## config.mk

```make
export PLATFORM = ihp-sg13g2
export DESIGN_NAME = seq_comparator
export DESIGN_NICKNAME = d
export VERILOG_FILES = /design/src/rtl/cmp_pkg.sv /design/src/rtl/cmp_slice.sv /design/src/rtl/seq_comparator.sv
export SDC_FILE = /design/constraint.sdc
export NUM_CORES = 1
export LEC_CHECK = 0
export ABC_AREA = 1
export BUFFER_PORTS_ARGS = -buffer_cell sg13g2_buf_2
export CORE_ASPECT_RATIO = 1.4
export CORE_UTILIZATION = 55
export CTS_BUF_LIST = sg13g2_buf_16
export DETAILED_ROUTE_END_ITERATION = 6
export PLACE_DENSITY = 0.8
export SKIP_CTS_REPAIR_TIMING = 1
export SYNTH_ARGS = -nofsm -noshare
export SYNTH_HDL_FRONTEND = slang
export SYNTH_SLANG_ARGS = --single-unit
```

## constraint.sdc

```tcl
create_clock -name i_clk -period 3.6 [get_ports i_clk]
set_input_delay 0.36 -clock i_clk [delete_from_list [all_inputs] [get_ports i_clk]]
set_output_delay 0.36 -clock i_clk [all_outputs]
set_load 0.1 [all_outputs]
```

## src/rtl/cmp_pkg.sv

```systemverilog
// Shared encodings for the serial magnitude comparator: FSM states and the
// one-hot {lt, eq, gt} result word.
package cmp_pkg;

  localparam logic [0:0] S_IDLE = 1'b0;
  localparam logic [0:0] S_CMP  = 1'b1;

  typedef logic [2:0] res_t;

  // Bit order is {lt, eq, gt}; all-zero means no result yet.
  localparam res_t RES_NONE = 3'b000;
  localparam res_t RES_LT   = 3'b100;
  localparam res_t RES_EQ   = 3'b010;
  localparam res_t RES_GT   = 3'b001;

endpackage

```

## src/rtl/cmp_slice.sv

```systemverilog
// Combinational magnitude compare of one SLICE-wide operand pair.
module cmp_slice #(
  parameter int SLICE = 4
) (
  input  logic [SLICE-1:0] i_a,
  input  logic [SLICE-1:0] i_b,
  output logic             o_lt,
  output logic             o_eq,
  output logic             o_gt
);

  assign o_lt = (i_a <  i_b);
  assign o_eq = (i_a == i_b);
  assign o_gt = (i_a >  i_b);

endmodule

```

## src/rtl/seq_comparator.sv

```systemverilog
// Serial MSB-first comparator: one SLICE per cycle through a single slice
// comparator, stopping at the first differing slice, with a cascade tie-break.
module seq_comparator
  import cmp_pkg::*;
#(
  parameter int WIDTH = 16,
  parameter int SLICE = 4
) (
  input  logic             i_clk,
  input  logic             i_rst,
  input  logic             i_start,
  input  logic             i_signed_mode,
  input  logic [WIDTH-1:0] i_a,
  input  logic [WIDTH-1:0] i_b,
  input  logic             i_lt_in,
  input  logic             i_eq_in,
  input  logic             i_gt_in,
  output logic             o_busy,
  output logic             o_done,
  output logic             o_lt_out,
  output logic             o_eq_out,
  output logic             o_gt_out
);

  localparam int NSLICES = WIDTH / SLICE;
  localparam int IDX_W   = (NSLICES > 1) ? $clog2(NSLICES) : 1;
  localparam int POS_W   = (WIDTH > 1) ? $clog2(WIDTH) : 1;
  localparam logic [IDX_W-1:0] LAST_IDX = IDX_W'(NSLICES - 1);

  logic [0:0]       r_state;
  logic [IDX_W-1:0] r_idx;
  logic             r_done;
  res_t             r_res;
  logic [WIDTH-1:0] r_a;
  logic [WIDTH-1:0] r_b;
  res_t             r_tie;

  logic [POS_W-1:0] w_base;
  logic [SLICE-1:0] w_sa;
  logic [SLICE-1:0] w_sb;
  logic             w_lt;
  logic             w_eq;
  logic             w_gt;
  res_t             w_tie;
  logic             w_accept;

  assign w_accept = (r_state == S_IDLE) && i_start;

  // Tie-break priority GT > LT > EQ, resolved once at capture time.
  always_comb begin
    casez ({i_gt_in, i_lt_in, i_eq_in})
      3'b1??:  w_tie = RES_GT;
      3'b01?:  w_tie = RES_LT;
      default: w_tie = RES_EQ;
    endcase
  end

  // Signed order equals unsigned order once both sign bits are flipped, so the
  // flip is folded into the capture and the slice compare stays unsigned.
  always_ff @(posedge i_clk) begin
    if (w_accept) begin
      r_a   <= i_a ^ {i_signed_mode, {(WIDTH-1){1'b0}}};
      r_b   <= i_b ^ {i_signed_mode, {(WIDTH-1){1'b0}}};
      r_tie <= w_tie;
    end
  end

  always_comb begin
    w_base = POS_W'(WIDTH - 1 - SLICE * int'(r_idx));
    w_sa   = r_a[w_base -: SLICE];
    w_sb   = r_b[w_base -: SLICE];
  end

  cmp_slice #(
    .SLICE (SLICE)
  ) u_cmp_slice (
    .i_a  (w_sa),
    .i_b  (w_sb),
    .o_lt (w_lt),
    .o_eq (w_eq),
    .o_gt (w_gt)
  );

  always_ff @(posedge i_clk or posedge i_rst) begin
    if (i_rst) begin
      r_state <= S_IDLE;
      r_idx   <= '0;
      r_done  <= 1'b0;
      r_res   <= RES_NONE;
    end else begin
      r_done <= 1'b0;
      case (r_state)
        S_IDLE: begin
          if (i_start) begin
            r_state <= S_CMP;
            r_idx   <= '0;
          end
        end
        default: begin
          if (!w_eq) begin
            r_res   <= w_gt ? RES_GT : RES_LT;
            r_done  <= 1'b1;
            r_state <= S_IDLE;
            r_idx   <= '0;
          end else if (r_idx == LAST_IDX) begin
            r_res   <= r_tie;
            r_done  <= 1'b1;
            r_state <= S_IDLE;
            r_idx   <= '0;
          end else begin
            r_idx   <= r_idx + 1'b1;
          end
        end
      endcase
    end
  end

  assign o_busy   = (r_state == S_CMP);
  assign o_done   = r_done;
  assign o_lt_out = r_res[2];
  assign o_eq_out = r_res[1];
  assign o_gt_out = r_res[0];

  // w_lt is implied by !w_eq && !w_gt; kept on the port for completeness.
  logic w_unused;
  assign w_unused = w_lt;

endmodule

```

Word level (Yosys, flattened, before mapping)
Index checks and enable logic that the tools add are counted.

Bits in registers: 42. Bits of input ports: 39. Output and inout bits: 5.

$add $sub $neg: 2. Magnitude comparators: 1. Equality and inequality tests: 4. Shift-type cells: 2. Multiplexer cells: 15. Bitwise gates (word level): 3. Reductions and logical operators: 3.

Operator list (number): $shiftx 19x5->4 (2); $xor 16x16->16 (2); $mux 3 (3); $mux 2 (4); $mux 1 (7); $pmux 3 s2 (1); $eq 4x4->1 (1); $gt 4x4->1 (1); $sub 4x4->4 const A (1); $add 2x1->2 const B (1); $eq 2x1->1 const B (1); $eq 2x2->1 const B (1); $ne 2x1->1 const B (1); $reduce_and 2->1 (1); $reduce_bool 2->1 (1); $logic_and 1x1->1 (1); $not 1->1 (1).

Longest topological paths before layout
Gate-level depths: netlist of the first run.

Depth in word-level cells: 5. Gate-level depth with buffers: 14.

Cells and area by module
From an unflattened synthesis of the first run, not the netlist that was laid out.

Cell total of the unflattened synthesis: 205. Area, all modules: 3922.7 um^2.

Modules (own cells, without submodules): seq_comparator (times used 1, cells an instance 176, area an instance 3654.2 um^2); cmp_slice (times used 1, cells an instance 29, area an instance 268.5 um^2).

Least setup slack after synthesis of the first run
Ideal clock, no wire load.

Path kind: register to register. Start: register r_state, in the netlist o_busy. End: register r_b[0]. Setup time: 122 ps. Arrival: 1126 ps. Data required time: 3478 ps. Path slack: 2352 ps. Stages on the path, launching flop included: 5. Path buffers: 2. Clock period less this slack: 1248 ps. Path through: dfrbpq_1 -> nor2_1 -> buf_1 -> buf_1 -> mux2_1.

Cells in the longest elaborated chain, start to end: 2.

Ends and longest elaborated chain: start: declaration (RTL line seq_comparator.sv:30) `logic [0:0] r_state;`; start signal: assignment (RTL line seq_comparator.sv:86) `r_state <= S_IDLE;`; start signal: assignment (RTL line seq_comparator.sv:95) `r_state <= S_CMP;`; start signal: assignment (RTL line seq_comparator.sv:103) `r_state <= S_IDLE;`; $not 1->1; $logic_and 1x1->1 (RTL line seq_comparator.sv:47) `assign w_accept = (r_state == S_IDLE) && i_start;`; end signal: assignment (RTL line seq_comparator.sv:63) `r_b <= i_b ^ {i_signed_mode, {(WIDTH-1){1'b0}}};`; end: declaration (RTL line seq_comparator.sv:35) `logic [WIDTH-1:0] r_b;`.

No other way between the ends. A chain may end at the register's enable or synchronous reset.

Worst setup path in the final report of the first run
Start: register r_idx[1]. End: register r_res[1].

Cells in the longest elaborated chain, start to end: 5.

Ends and longest elaborated chain: start: declaration (RTL line seq_comparator.sv:31) `logic [IDX_W-1:0] r_idx;`; start signal: assignment (RTL line seq_comparator.sv:111) `r_idx <= r_idx + 1'b1;`; $sub 4x4->4 (RTL line seq_comparator.sv:69) `w_base = POS_W'(WIDTH - 1 - SLICE * int'(r_idx));`; $shiftx 19x5->4 (on tied branches) (RTL line seq_comparator.sv:70, seq_comparator.sv:71); $eq 4x4->1 (RTL line cmp_slice.sv:13) `assign o_eq = (i_a == i_b);`; $ne 2x1->1 (no source line); $reduce_and 2->1 (no source line); end signal: assignment (RTL line seq_comparator.sv:101) `r_res <= w_gt ? RES_GT : RES_LT;`; end signal: assignment (RTL line seq_comparator.sv:106) `r_res <= r_tie;`; end: declaration (RTL line seq_comparator.sv:33) `res_t r_res;`.

Parallel ways exist; a longest one is shown, timed or not.

==> metrics.yaml, run 1 <==
syn_to_final_growth_pct: 25.09
grt_start_max_net_pins: 9
tns_ns: 0
hold_viol: 0
routed_wl_um: 6462
fin_crit_sh_pct: 45.63
nWellTaps: 0
grt_pass1_vias: 1718
instances_no_fill: 331
route.metal4.wl_um: 191
nNetsFinal: 366
power_density_nw_per_um2: 408.5
ys_types: 24
clock-root-buffer: "buf_16"
htreeDepth: 3
dp_cells: 316
cts_tree: "built"
synth_area_leaders: "dfrbpq_1, mux2_1, nor2_1"
drv_slew: 0
worstSetupPathType: "reg2reg"
rrSetupSlack_ns: 1.96
wl_metal3_um: 2386
drtIter0Drc: 92
diodes: 0
place_ws_ns: 1.986
startpoint_type: "flip-flop"
synth_flop_cell: "dfrbpq_1"
setup-violations-final: 0
antenna_left: 0
crit_path_top_delay_cell: "dfrbpq_1"
numCtsBuffers: 9
ir_worst_vdd_mv: 4.525
grt_pass1_wl_um: 10480
holdWs_ns: 0.2886
fin_crit_ns: 1.643
globalRouteOverflowTotal: 0
clk_path_buf_depth: 2
vias_per_cell: 4.940
drv_fanout: 0
via_count: 1635
row_count: 26
wl_metal2_um: 3881
wl_per_cell_um: 19.52
synth_area_um2: 4042
grtUsageTotal_pct: 6.768
synth_seq_cells: 42
placeableCoreArea_um2: 7076
path_clk_slew_ns: 0.02
fmax_mhz: 608.8
die_y_um: 136.4
setup_ws_ns: 1.957
cts.sinks: 42
port_buffers: 42
start_util_pct: 57.13
place_congestion: 0.4985
max_stage_delay_ns: 0.22
crit_top_cell: "nand2_2"
crit_path_max_fanout: 8
netlist.area_leader.share_pct: 50.90
worst_pin_slew_ns: 0.2162
drc_errors: 0
status: "finished, final reports clean"
crit_chain: "buf_1 -> buf_1 -> nand2_2 -> nor2b_1 -> nor2_1 -> nand2_2 -> inv_1 -> nand2_2 -> nand2_2 -> nor2_2 -> nand2_2 -> nor2_2 -> nand3b_1 -> nand2_1"
grt_setup_unrepaired: "no"
drive_gt1_share_pct: 22.05
ios: 44
synth_top_area_cell: "dfrbpq_1"
drv_cap: 0
dp.final_hpwl_um: 5093
die_x_um: 107.5
clk_latency_ns: 0.16
firstDrtPassIters: 4
finalPower_w: 0.002066
synthCells: 238
worst_ep_arrival_time_ns: 1.69
grt_antenna_before_repair: 0
max_slew_margin_pct: 91.38
seq_area_frac_synth_pct: 50.90
ys_warn_count: 1
synth.avg_cell_area_um2: 16.99
worstPathRequired_ns: 3.64
dieArea_um2: 14660
dr.max_layer_used: "Metal5"
skew_ns: 0.002170
leakagePower_nw: 162.4
holdCritPathClass: "reg2reg"
cp-end-kind: "flip-flop"
final timing paths:
check / endpoint / from / cells past startpoint
max: r_res[1] / r_idx[1] / 14
min: r_res[1] / r_res[1] / 2
max reg2reg: r_res[1] / r_idx[1] / 14
min reg2reg: r_res[1] / r_res[1] / 2
max in group asynchronous: r_res[0] / i_rst / 2
min in group asynchronous: r_res[2] / i_rst / 2
worst max-delay path, delay by kind of cell (launching register included):
| kind | cells | cell delay (ns) |
|---|---|---|
| AND/OR/NAND/NOR | 11 | 0.84 |
| flip-flops | 1 | 0.22 |
| buffers and inverters | 3 | 0.45 |
metrics by stage:
step | area [um2] | util (%)
CTS | 5057 | 71.46
detailed placement | 4616 | 65.23
global placement | 4616 | 65.23
finish | 5057 | 71.46
floorplan | 4289 | -
global route | 5057 | 71.46
kinds of logic (layout without fill, tap and decap cells):
kind of cell	Yosys count	in the layout	share of synthesized area, %
AND/OR/NAND/NOR	133	133	27.33
other	1	35	0.1795
flip-flops	42	42	50.90
AO/OA/AOI/OAI	9	9	2.199
XOR/XNOR	2	2	0.7181
multiplexers	30	30	13.46
buffers and inverters	21	80	5.206
state kept, by name (all words and copies together) (netlist names):
signal  cells
o_done      1
r_b        16
o_busy      1
r_a        16
r_tie       3
r_idx       2
r_res       3
report_power, final:
part	switching, W	total, W	internal [W]
clock network	0.000144	0.000511	0.000368
logic	0.000311	0.000577	0.000265
registers	0.0000792	0.000978	0.000898
cell type report:
type / count / area [um2]
Clock buffer: 9 / 408.2
Sequential cell: 42 / 2058
Tie cell: 35 / 254.0
Multi-Input combinational cell: 174 / 1767
Inverter: 13 / 83.46
Clock inverter: 6 / 32.66
Fill cell: 328 / 2019
Timing Repair Buffer: 52 / 453.6
cells in the mapped netlist, types with 3 or more instances:
| cell | instances |
|---|---|
| dfrbpq_1 | 42 |
| nor2_1 | 42 |
| nand2_1 | 38 |
| mux2_1 | 30 |
| nor2b_1 | 14 |
| nand2_2 | 12 |
| inv_1 | 10 |
| nand3_1 | 8 |
| nor3_1 | 7 |
| a21oi_1 | 4 |
| buf_1 | 4 |
| nand2b_1 | 4 |
| nor2_2 | 4 |
| nor2b_2 | 3 |
| o21ai_1 | 3 |
cell usage in the layout, fill, tap and decap left out, types with 3 or more instances in the layout:
master / Yosys / routed
a21oi_1: 4 / 4
buf_1: 4 / 10
buf_16: 1 / 9
buf_2: 0 / 42
dfrbpq_1: 42 / 42
inv_1: 10 / 16
mux2_1: 30 / 30
nand2_1: 38 / 38
nand2_2: 12 / 12
nand2b_1: 4 / 4
nand3_1: 8 / 8
nor2_1: 42 / 42
nor2_2: 4 / 4
nor2b_1: 14 / 14
nor2b_2: 3 / 3
nor3_1: 7 / 7
o21ai_1: 3 / 3
tiehi: 1 / 35
routing by layer:
metal	global-route usage, %	vias to the layer above
Metal5	0	-
Metal4	0.1979	2
Metal3	9.256	24
Metal2	18.73	664
Metal1	-	945
(Power assumes the default switching activity.)
==> run 2, diff against run 1 <==
- clock period: 3.6 -> 1.65 ns (I/O delays scaled with it)
==> run 2 against run 1 <==
Compared with the run above:
- register-to-register slack got worse by 1.7 ns
- utilization increased by 0.26 points
- largest power group unchanged
- count of clock-buffer cells in the layout unchanged
- sequential power increased by 120%
==> metrics.yaml, run 2 (same netlist as run 1, synthesis figures left out) <==
place_congestion: 0.4982  # about the same
routed_wl_um: 6449  # -0.20%
fin_crit_ns: 1.442  # -0.2005 ns
crit_chain: "buf_1 -> nor2_1 -> nor2_1 -> nand2b_1 -> nand2_2 -> inv_1 -> nand2_2 -> nand2_2 -> nor2_2 -> nand2_2 -> nor2_2 -> nand3b_1 -> nand2_1"
via_count: 1612  # -1.4%
start_util_pct: 57.13  # unchanged
die_y_um: 136.4  # unchanged
placeableCoreArea_um2: 7076  # unchanged
hold_viol: 0  # unchanged
max_slew_margin_pct: 86.01  # -5.4 points
holdCritPathClass: "in2reg"
dieArea_um2: 14660  # unchanged
die_x_um: 107.5  # unchanged
grt_antenna_before_repair: 0  # unchanged
layout_commonest_cell: "buf_2"
antenna_left: 0  # unchanged
port_buffers: 42  # unchanged
numCtsBuffers: 9  # unchanged
worstSetupPathType: "reg2reg"
fin_crit_sh_pct: 87.41  # +42 points
r2r-start: "r_idx[0]"
power_density_nw_per_um2: 892.3  # +120%
htreeDepth: 3  # unchanged
dp.final_hpwl_um: 5101  # +0.16%
setup_ws_ns: 0.2078  # -1.750 ns
r2r_cells: 13  # -1
place_ws_ns: 0.1987  # -1.787 ns
grtUsageTotal_pct: 6.652  # -0.12 points
fillers: 327  # -0.30%
crit_path_top_delay_cell: "dfrbpq_1"
clock-root-buffer: "buf_16"
grt_setup_unrepaired: "no"
crit_path_max_fanout: 8  # unchanged
ir_worst_vdd_mv: 7.481  # +65%
grt_start_max_net_pins: 9  # unchanged
cp-end-kind: "flip-flop"
grt_pass1_vias: 1652  # -3.8%
top_regs: "r_a x16, r_b x16"
cts_tree: "built"
multi_input_area_um2: 1767  # unchanged
clk_path_buf_depth: 2  # unchanged
drc_errors: 0  # unchanged
drive_gt1_share_pct: 22.66  # +0.60 points
wl_per_cell_um: 19.48  # -0.20%
tns_ns: 0  # unchanged
clk_latency_ns: 0.16  # about the same
globalRouteOverflowTotal: 0  # unchanged
grt_pass1_wl_um: 10150  # -3.2%
r2r_end: "r_res[1]"
max_stage_delay_ns: 0.30  # +0.08 ns
hold_path_end: "r_tie[2]"
fmax_mhz: 693.4  # +14%
seqCellArea_um2: 2058  # unchanged
nNetsFinal: 366  # unchanged
worstPathRequired_ns: 1.70  # -1.94 ns
worst_pin_slew_ns: 0.3509  # +0.1347 ns
row_count: 26  # unchanged
worstHoldStart: "i_lt_in"
diodes: 0  # unchanged
vias_per_cell: 4.870  # -1.4%
syn_to_final_growth_pct: 25.54
rrSetupSlack_ns: 0.21  # -1.75 ns
worst_ep_arrival_time_ns: 1.49  # -0.20 ns
drv_slew: 0  # unchanged
crit_top_cell: "nand2_2"
ios: 44  # unchanged
drv_fanout: 0  # unchanged
setup-violations-final: 0  # unchanged
hold_depth: 3  # +1
firstDrtPassIters: 4  # unchanged
path_clk_slew_ns: 0.02  # about the same
skew_ns: 0.001953  # -0.0002171 ns
status: "finished, final reports clean"
drtIter0Drc: 81  # -12%
startpoint_type: "flip-flop"
drv_cap: 0  # unchanged
cts.sinks: 42  # unchanged
layout_common_cells: "buf_2, nor2_1, dfrbpq_1, nand2_1, tiehi"
nWellTaps: 0  # unchanged
leakagePower_nw: 162.3  # about the same
## run 2: cell count changes in the layout (fill, tap and decap cells not counted)
cell / delta
buf_1: -2
buf_2: +1
buf_8: +1
## run 2: how the worst max path moves through the flow
stage,start,endpoint,slack (ns),cells past startpoint
final,r_idx[0],r_res[1],0.21,13
after CTS,r_idx[0],r_res[1],0.20,13
after global routing,r_idx[0],r_res[1],0.06,13
after floorplan,o_busy,r_b[0],0.40,4
after global placement,r_idx[0],r_res[1],0.22,13
after detailed placement,r_idx[0],r_res[1],0.20,13
## run 2: layout make-up
class	instances	share of cell area (%)
clock buffer	9	8.044
clock inverter	6	0.6435
multi-input combinational	174	34.82
inverter	13	1.645
tie	35	5.005
sequential	42	40.54
timing repair buffer	52	9.296
## run 2: stage by stage
step / utilization [%] / std cells / total power, W / cell area (um2) / hold slack (ns)
after global placement: 65.49 / 316 / 0.003380 / 4634 / 0.2809
after global routing: 71.72 / 331 / 0.004755 / 5075 / 0.1805
final: 71.72 / 331 / 0.004528 / 5075 / 0.1855
after detailed placement: 65.49 / 316 / 0.003419 / 4634 / 0.2863
after floorplan: - / 272 / 0.003151 / 4289 / 0.2644
after CTS: 71.72 / 331 / 0.004558 / 5075 / 0.1767
## run 2: worst max-delay path: cells and delay by family (launching register included)
kind          cells  cell delay, ns
buf+inv           2            0.25
flops             1            0.30
simple gates     11            0.79
## run 2: report_power, final
group	switching, W	internal (W)
clock	0.000314	0.000802
sequential	0.000177	0.00196
combinational	0.000684	0.000590
total	0.00118	0.00335
## run 2: layer usage
layer | GRT usage (%) | vias to the layer above | wire, um
Metal1 | - | 946 | -
Metal2 | 18.47 | 644 | 3789
Metal3 | 9.103 | 22 | 2487
Metal4 | 0.1319 | 0 | 172
Metal5 | 0 | - | 0
==> run 3, diff against run 2 <==
- CTS_CLUSTER_DIAMETER: not set -> 60
- clock period: 1.65 -> 1.8 ns (I/O delays scaled with it)
==> run 3 against run 2 <==
Compared with the run above:
- sequential power decreased by 8%
- clock power decreased by 9%
- wire length increased by 0.20%
- largest power group unchanged
==> metrics.yaml, run 3 (same netlist as run 1, synthesis figures left out) <==
fin_crit_ns: 1.474  # +0.03168 ns
via_count: 1607  # -0.31%
grt_pass1_wl_um: 10570  # +4.1%
path_clk_slew_ns: 0.02  # about the same
row_count: 26  # unchanged
syn_to_final_growth_pct: 25.18
holdWs_ns: 0.1963  # +0.01081 ns
drv_fanout: 0  # unchanged
routed_wl_um: 6462  # +0.20%
instances_no_fill: 331  # unchanged
grt_start_max_net_pins: 9  # unchanged
setup-violations-final: 0  # unchanged
placed_area_um2: 4619  # -0.31%
crit_top_cell: "nand2_2"
dp_cells: 316  # unchanged
skew_ns: 0.002979  # +0.001026 ns
cts_tree: "built"
layout_common_cells: "buf_2, nor2_1, dfrbpq_1, nand2_1, tiehi"
grt_antenna_before_repair: 0  # unchanged
placeableCoreArea_um2: 7076  # unchanged
dieArea_um2: 14660  # unchanged
antenna_left: 0  # unchanged
wl_per_cell_um: 19.52  # +0.20%
top_regs: "r_a x16, r_b x16"
htreeDepth: 3  # unchanged
grtUsageTotal_pct: 6.797  # +0.14 points
clk_latency_ns: 0.16  # about the same
drv_slew: 0  # unchanged
status: "finished, final reports clean"
fin_crit_sh_pct: 81.88  # -5.5 points
crit_path_max_fanout: 8  # unchanged
firstDrtPassIters: 4  # unchanged
worstSetupPathType: "reg2reg"
drive_gt1_share_pct: 22.66  # unchanged
nWellTaps: 0  # unchanged
layout_commonest_cell: "buf_2"
vias_per_cell: 4.855  # -0.31%
leakagePower_nw: 161.7  # -0.33%
setup_ws_ns: 0.3261  # +0.1183 ns
dp.final_hpwl_um: 5253  # +3.0%
grt_pass1_vias: 1730  # +4.7%
rrSetupSlack_ns: 0.33  # +0.12 ns
hold_viol: 0  # unchanged
numCtsBuffers: 9  # unchanged
fmax_mhz: 678.5  # -2.1%
ir_worst_vdd_mv: 15.17  # +100%
cp-end-kind: "flip-flop"
max_slew_margin_pct: 91.37  # +5.4 points
die_y_um: 136.4  # unchanged
place_ws_ns: 0.3320  # +0.1333 ns
holdCritPathClass: "in2reg"
worst_ep_arrival_time_ns: 1.52  # +0.03 ns
tns_ns: 0  # unchanged
start_util_pct: 57.13  # unchanged
port_buffers: 42  # unchanged
die_x_um: 107.5  # unchanged
drv_cap: 0  # unchanged
diodes: 0  # unchanged
power_density_nw_per_um2: 819.7  # -8.1%
final_area_um2: 5060  # -0.29%
globalRouteOverflowTotal: 0  # unchanged
cts.sinks: 42  # unchanged
drtIter0Drc: 109  # +35%
clk_path_buf_depth: 2  # unchanged
drc_errors: 0  # unchanged
grt_setup_unrepaired: "no"
max_stage_delay_ns: 0.30  # about the same
crit_path_top_delay_cell: "dfrbpq_1"
crit_chain: "buf_1 -> nor2_1 -> nor2_1 -> nand2b_1 -> nand2_2 -> inv_1 -> nand2_2 -> nand2_2 -> nor2_2 -> nand2_2 -> nor2_2 -> nand3b_1 -> nand2_1"
ios: 44  # unchanged
place_congestion: 0.4972  # -0.20%
worstPathRequired_ns: 1.84  # +0.14 ns
startpoint_type: "flip-flop"
clock-root-buffer: "buf_16"
nNetsFinal: 366  # unchanged
worst_pin_slew_ns: 0.2164  # -0.1345 ns
-- run 3: changes by cell type in the layout (fill, tap and decap cells not counted) --
cell   previous run  this run
buf_2            43        44
buf_8             1         0
-- run 3: final cells by class --
| class | count | area, um2 |
|---|---|---|
| clock buffers | 9 | 408.2 |
| fillers | 328 | 2016 |
| clock inverters | 6 | 32.66 |
| flip-flops and latches | 42 | 2058 |
| tie cells | 35 | 254.0 |
| inverters | 13 | 83.46 |
| multi-input cells | 174 | 1767 |
| repair buffers | 52 | 457.2 |
-- run 3: report_power, final --
group          total [W]  switching (W)  internal, W
combinational    0.00117       0.000636     0.000533
sequential       0.00196       0.000160      0.00180
clock            0.00102       0.000287     0.000735
-- run 3: final timing paths --
check / startpoint / endpoint / cells past startpoint
setup reg to reg: r_idx[0] / r_res[1] / 13
hold / removal: i_lt_in / r_tie[2] / 3
hold reg to reg: r_res[2] / r_res[2] / 2
setup / recovery: r_idx[0] / r_res[1] / 13
min in group asynchronous: i_rst / r_res[1] / 2
max in group asynchronous: i_rst / r_res[2] / 2
-- run 3: worst max-delay path: cells and delay by family, from the launching register on --
family                 cells  cell delay, ns
buffers and inverters      2            0.25
and+or+nand+nor           11            0.80
DFF                        1            0.30
-- run 3: metrics by stage --
step                      utilization (%)  total power [W]
after floorplan                         -         0.002888
after global placement              65.28         0.003086
after detailed placement            65.28         0.003126
after CTS                           71.51         0.004169
after global routing                71.51         0.004347
final                               71.51         0.004148
-- run 3: metal layers --
layer,vias to the layer above,part of all wire (%),wire (um),GRT usage (%)
Metal1,943,-,-,-
Metal2,648,61,3973,19.26
Metal3,16,37,2385,9.103
Metal4,0,1.6,103,0
Metal5,-,0,0,0
